==> config.mk <==
export PLATFORM = ihp-sg13g2
export DESIGN_NAME = tick_gen
export DESIGN_NICKNAME = d
export VERILOG_FILES = /design/src/rtl/tick_gen.sv
export SDC_FILE = /design/constraint.sdc
export NUM_CORES = 1
export LEC_CHECK = 0
export ABC_AREA = 0
export BUFFER_PORTS_ARGS = -buffer_cell sg13g2_buf_2
export CELL_PAD_IN_SITES_DETAIL_PLACEMENT = 0
export CELL_PAD_IN_SITES_GLOBAL_PLACEMENT = 1
export CORE_MARGIN = 17
export CORE_UTILIZATION = 40
export DETAILED_ROUTE_END_ITERATION = 6
export PLACE_DENSITY = 0.78
export SLEW_MARGIN = 20
export SYNTH_ARGS = -nofsm -noshare
export SYNTH_HDL_FRONTEND = slang
export SYNTH_SLANG_ARGS = --single-unit
==> constraint.sdc <==
create_clock -name clk -period 1.25 [get_ports clk]
set_input_delay 0.125 -clock clk [delete_from_list [all_inputs] [get_ports clk]]
set_output_delay 0.125 -clock clk [all_outputs]
set_load 0.03 [all_outputs]
==> src/rtl/tick_gen.sv <==
// tick_gen: programmable tick generator with burst / continuous modes.
// A prescaler divides clk by (div_q + 1); each prescaler terminal count
// issues a one-cycle tick. A burst of burst_len ticks ends with a done
// pulse coincident with the last tick; burst_len == 0 runs until stop.
module tick_gen #(
    parameter int DIV_W = 8
) (
    input  logic             clk,
    input  logic             rst_n,
    input  logic             start,
    input  logic             stop,
    input  logic [DIV_W-1:0] div,
    input  logic [3:0]       burst_len,
    output logic             tick,
    output logic             busy,
    output logic             done,
    output logic [3:0]       ticks_left
);

    typedef enum logic {
        IDLE = 1'b0,
        RUN  = 1'b1
    } state_t;

    state_t           state, state_nxt;
    logic [DIV_W-1:0] div_q, div_q_nxt;
    logic [DIV_W-1:0] pcnt, pcnt_nxt;
    logic             mode_q, mode_q_nxt;
    logic             tick_nxt, busy_nxt, done_nxt;
    logic [3:0]       ticks_left_nxt;

    logic accept;
    logic tick_due;
    logic last_tick;

    assign accept    = start && !stop;
    assign tick_due  = (pcnt == div_q);
    assign last_tick = !mode_q && (ticks_left == 4'd1);

    // State and all registered outputs/datapath, async active-low reset
    always_ff @(posedge clk or negedge rst_n) begin
        if (!rst_n) begin
            state      <= IDLE;
            div_q      <= '0;
            pcnt       <= '0;
            mode_q     <= 1'b0;
            tick       <= 1'b0;
            busy       <= 1'b0;
            done       <= 1'b0;
            ticks_left <= '0;
        end else begin
            state      <= state_nxt;
            div_q      <= div_q_nxt;
            pcnt       <= pcnt_nxt;
            mode_q     <= mode_q_nxt;
            tick       <= tick_nxt;
            busy       <= busy_nxt;
            done       <= done_nxt;
            ticks_left <= ticks_left_nxt;
        end
    end

    // Next-state: stop always wins; a burst ends on its final tick
    always_comb begin
        state_nxt = state;
        case (state)
            IDLE: begin
                if (accept) begin
                    state_nxt = RUN;
                end
            end
            RUN: begin
                if (stop) begin
                    state_nxt = IDLE;
                end else if (tick_due && last_tick) begin
                    state_nxt = IDLE;
                end
            end
            default: state_nxt = IDLE;
        endcase
    end

    // Next values of outputs and datapath; tick/done are single-cycle pulses
    always_comb begin
        div_q_nxt      = div_q;
        pcnt_nxt       = pcnt;
        mode_q_nxt     = mode_q;
        tick_nxt       = 1'b0;
        done_nxt       = 1'b0;
        busy_nxt       = busy;
        ticks_left_nxt = ticks_left;
        case (state)
            IDLE: begin
                if (accept) begin
                    div_q_nxt      = div;
                    pcnt_nxt       = '0;
                    ticks_left_nxt = burst_len;
                    mode_q_nxt     = (burst_len == 4'd0);
                    busy_nxt       = 1'b1;
                end
            end
            RUN: begin
                if (stop) begin
                    busy_nxt       = 1'b0;
                    ticks_left_nxt = '0;
                    pcnt_nxt       = '0;
                end else if (!tick_due) begin
                    pcnt_nxt = pcnt + 1'b1;
                end else begin
                    tick_nxt = 1'b1;
                    pcnt_nxt = '0;
                    if (!mode_q) begin
                        ticks_left_nxt = ticks_left - 4'd1;
                    end
                    if (last_tick) begin
                        done_nxt = 1'b1;
                        busy_nxt = 1'b0;
                    end
                end
            end
            default: begin
                busy_nxt       = 1'b0;
                ticks_left_nxt = '0;
                pcnt_nxt       = '0;
            end
        endcase
    end

endmodule

Word-level counts from Yosys, hierarchy flattened
Index checks and enable logic that the tools add are counted.
{ "totals": {"register_bits": 25, "in_bits": 16, "mem_count": 0, "out_inout_bits": 7, "mem_bits_rw": 0, "latchBits": 0, "word_cells": 51, "rom_bits": 0} }
{ "classes": {"bitwise": 1, "addsub": 2, "shifts": 0, "reduce_logical": 9, "n_eq_ne": 6, "n_div": 0, "multipliers": 0, "muxes": 25, "magnitude_cmp": 0} }
{ "op_table": {"columns": ["operator", "n"], "rows": [
  ["$mux 8", 3],
  ["$mux 4", 4],
  ["$pmux 8 s2", 1],
  ["$mux 1", 14],
  ["$add 8x1->8 const B", 1],
  ["$eq 8x8->1", 1],
  ["$pmux 4 s2", 1],
  ["$ne 3x2->1 const B", 2],
  ["$reduce_and 3->1", 2],
  ["$eq 4x1->1 const B", 1],
  ["$logic_not 4->1", 1],
  ["$pmux 1 s2", 2],
  ["$sub 4x1->4 const B", 1],
  ["$logic_and 1x1->1", 3],
  ["$ne 3x3->1 const B", 1],
  ["$logic_not 1->1", 2],
  ["$ne 2x2->1 const B", 1],
  ["$reduce_and 2->1", 1],
  ["$not 1->1", 1]
]} }

Depth between registers and ports, before layout
{ "depth": {"ltp_word": 6, "mapped_depth": 7, "ltp_nobuf": 5} }

Least setup slack after synthesis
No wires, ideal clock.
{ "synth_timing": {"path_type": "register to register", "from": "register pcnt[0]", "to": "register pcnt[4]", "path_stages_with_launch": 8, "slack_ps": 113, "arrival_ps": 1016, "path_buffers": 2, "period_less_slack_ps": 1137, "setup_ps": 122, "required_ps": 1128, "cell_sequence": "dfrbpq_1 -> buf_8 -> xor2_1 -> nor4_2 -> a21o_1 -> buf_8 -> o21ai_1 -> mux2_1"} }
{ "synth_between": {"elab_chain_len": 4, "elab_cells_between_ends": 5, "cone_classes": "add/sub: 1; eq/ne: 1; mux: 3"} }
{ "synth_lines": {"columns": ["item", "line", "text"], "rows": [
  ["start, declared", "27", "logic [DIV_W-1:0] pcnt, pcnt_nxt;"],
  ["start signal, assigned", "54", "pcnt <= pcnt_nxt;"],
  ["$add 8x1->8 / $eq 8x8->1 (equally long branches)", "108, 37", null],
  ["$mux 8 (*)", "107", "end else if (!tick_due) begin"],
  ["$mux 8 (*)", "103", "if (stop) begin"],
  ["$pmux 8 s2 (*)", "92", "case (state)"]
]} }
Mark *: on every way between the ends. The rest lies on a longest branch, timed or not.
A chain may end at the register's enable or synchronous reset.

Worst setup path in the final report
{ "layout_timing": {"from": "register pcnt[7]", "to": "register pcnt[4]"} }
{ "layout_between": {"elab_chain_len": 4} }
{ "layout_lines": {"columns": ["item", "line", "text"], "rows": [
  ["$eq 8x8->1", "37", "assign tick_due = (pcnt == div_q);"],
  ["$mux 8", "107", null],
  ["$mux 8", "103", null],
  ["$pmux 8 s2", "92", null]
]} }
Every way passes these cells.

==> summary.md <==
| Metric | Value |
|---|---|
| Number of DRC markers in iteration 0 | `83` |
| Antenna viol nets, final | `0` |
| Avg Inst Size Synth | `18.0 µm²` |
| DP HPWL | `3.53 mm` |
| Critical path class | `register to register` |
| Multi-input logic area | `1130 µm²` |
| RSZ-0062 raised after global routing | `no` |
| Share of the synthesized area in the top cell type | `50.1%` |
| Minimum clock period | `1.13 ns` |
| Layout cell share with drive strength beyond 1 | `19.7%` |
| Area growth from synthesis to layout | `14.8%` |
| Worst setup EP type | `register` |
| Dpl cells | `167` |
| Pwr/cell area | `697 nW/µm²` |
| Core ar. | `5880 µm²` |
| Max-fanout violation count | `0` |
| Synth Instances | `136` |
| Syn nets | `152` |
| DIE AREA | `12600 µm²` |
| CP top delay family | `compound AO/OA/AOI/OAI gates` |
| Psw | `424 µW` |
| Largest stage delay, worst path | `0.26 ns` |
| Sw Share | `21.7%` |
| Max_slew headroom | `87.8%` |
| Placer Congestion | `0.509` |
| Clk buf depth | `2` |
| IR Drop Worst-Case VDD | `0.00552 V` |
| Die Wd | `112 µm` |
| LEAKAGE | `0.205 µW` |
| Sequential cell area | `1220 µm²` |
| CP Data Required Time | `1.33 ns` |
| Port Buffers | `22` |
| Place WS | `-0.00208 ns` |
| Cts hold-fix bufs | `0` |
| Final Hold Viols | `0` |
| Worst Path Max Fanout | `8` |
| Hold Startpoint | `div[3]` |
| Number of global-route vias before repair | `1177` |
| Proportion of power drawn by flip-flops and latches | `65.2%` |
| Row count | `20` |
| N_taps | `0` |
| Initial antenna violation count | `0` |
| Clk sinks | `25` |
| FF-to-FF setup slack | `0.12 ns` |
| Max Cap Violations | `0` |
| CP Depth | `5` |
| Synth top area cells | `dfrbpq_1 50%, mux2_1 7.4%, o21ai_1 4.8%` |
| CP max-delay cell | `nor4_2` |
| Area leader, netlist | `dfrbpq_1` |
| Worst min path class | `primary input to register` |
| Cells on Worst Hold Path | `2` |
| Root Driver | `buf_4` |
| Largest net degree at the start of global routing | `9` |
| DRC viols | `0` |
| Hold Path End | `div_q[3]$_DFFE_PN0P_` |
| Most common cell after layout, fill and taps aside | `dfrbpq_1` |
| Reg2reg path depth | `5` |
| Post-synthesis cell type count | `28` |
| Worst path cell trace | `xor2_1 > nor4_2 > a21o_2 > o21ai_1 > mux2_1` |
| TritonCTS buffer count | `5` |
| Crit start category | `register` |
| Final max-slew violation count | `0` |
| Wirelength per Cell | `25.1 µm` |
| Crit share post-route | `90.7%` |
| Final Skew | `0.00268 ns` |
| Overflow after GRT | `0` |
| Initial Util | `41.6%` |
| Fmax | `882 MHz` |
| Part of the power in combinational logic | `18.0%` |
| Outcome | `finished clean` |
| Vias per cell | `6.52` |
| YS warnings | `1` |
| First-pass GRT wire length | `7.16 mm` |
| Later-pin clock latency in the skew report | `0.19 ns` |
| Num ports | `23` |
| Final WL | `4.47 mm` |
| Initial DRT Pass Iterations | `4` |
| Sequential fraction of the synthesis area | `50.1%` |
| Final setup fails | `0` |
| Synthesized area | `2450 µm²` |
| Detailed-route via count | `1161` |
| Post-route setup slack | `0.116 ns` |
| Worst-Margin Slew | `0.305 ns` |
| P_int | `1530 µW` |
| Commonest cells after routing, fill and taps aside | `25 x dfrbpq_1, 23 x buf_2, 14 x buf_1` |
| Clock Power Share | `16.8%` |
| Reg2reg end | `pcnt[4]$_DFFE_PN0P_` |
| Die H | `112 µm` |
| Final Non-Filler Cells | `178` |
| Ant. Diodes | `0` |
| Synthesized flop and latch total | `25` |
| Worst R2R Start | `pcnt[7]$_DFFE_PN0P_` |
| CP bufs+invs | `0` |
| Clock transition at path regs | `0.05 ns` |
| GRT Total Usage | `5.30%` |
| Worst EP arrival | `1.21 ns` |
| CTS tree | `built` |
| Fin nets | `193` |
| Final Util | `47.7%` |
| CTS HTree Levels | `2` |
| Filler Cell Count | `350` |
==> through the flow <==
stage | TNS [ns] | area, µm² | total power, µW | hold slack, ns
after global routing | 0 | 2810 | 2040 | 0.108
after CTS | 0 | 2780 | 1960 | 0.111
after global placement | 0 | 2690 | 1630 | 0.303
final | 0 | 2810 | 1960 | 0.120
after floorplan | 0 | 2450 | 1530 | 0.222
after detailed placement | -0.00208 | 2690 | 1630 | 0.316
==> worst max path at each step <==
stage / startpoint / endpoint / slack [ns]
after floorplan: pcnt[0]$_DFFE_PN0P_ / pcnt[4]$_DFFE_PN0P_ / 0.11
after global placement: pcnt[4]$_DFFE_PN0P_ / pcnt[4]$_DFFE_PN0P_ / 0.05
after detailed placement: pcnt[4]$_DFFE_PN0P_ / pcnt[4]$_DFFE_PN0P_ / -0.002
after CTS: pcnt[4]$_DFFE_PN0P_ / pcnt[3]$_DFFE_PN0P_ / 0.02
after global routing: pcnt[7]$_DFFE_PN0P_ / pcnt[4]$_DFFE_PN0P_ / 0.009
final: pcnt[7]$_DFFE_PN0P_ / pcnt[4]$_DFFE_PN0P_ / 0.12
==> sequential cells by signal, indices dropped and copies added (netlist names) <==
register / flops
done: 1
pcnt: 8
busy: 1
div_q: 8
ticks_left: 4
state: 1
mode_q: 1
tick: 1
==> final cells by class <==
cell class	count	area share, %
Clock buffer	5	2.59
Timing Repair Buffer	38	11.9
Clock inverter	3	0.582
Multi-Input combinational cell	101	40.1
Inverter	6	1.16
Sequential cell	25	43.6
==> per-layer routing <==
layer / wire [µm] / GRT usage [%] / vias to the layer above
Metal2: 2360 / 13.1 / 546
Metal3: 1980 / 8.59 / 26
Metal5: 0 / 0 / -
Metal4: 124 / 0.0768 / 0
Metal1: - / - / 589
==> synthesized netlist by cell type <==
master / number
dfrbpq_1: 25
o21ai_1: 13
mux2_1: 10
nand2_1: 10
xor2_1: 8
a21o_1: 7
nor3_1: 7
a21oi_1: 6
inv_1: 6
nor2_1: 6
nor2b_1: 5
and2_1: 4
nand4_1: 4
nand2b_1: 3
nor4_1: 3
a22oi_1: 2
and3_1: 2
and4_1: 2
buf_8: 2
nand3_1: 2
nor4_2: 2
a21oi_2: 1
buf_1: 1
buf_2: 1
nand2_2: 1
nand3b_1: 1
or2_2: 1
xnor2_1: 1
==> power groups by stage <==
stage               Clock, µW  Combinational [µW]  Sequential [µW]
global route              368                 386             1280
finish                    328                 353             1270
CTS                       339                 348             1270
global placement            0                 339             1290
detailed placement          0                 345             1290
floorplan                   0                 221             1300
==> cell families after synthesis <==
kind of cell / synth area share (%)
AND/OR/NAND/NOR: 21.1
flip-flops: 50.1
XOR/XNOR: 5.34
AO/OA/AOI/OAI: 12.2
multiplexers: 7.42
buffers and inverters: 3.93
==> repair_timing <==
action | 4_1_cts | 5_1_grt
pin swaps | 0 | 3
resized for setup | 1 | 0
setup buffers | 0 | 3
endpoints found under the setup margin | 2 | 10
Note: power is estimated with default switching activity, not from simulation.
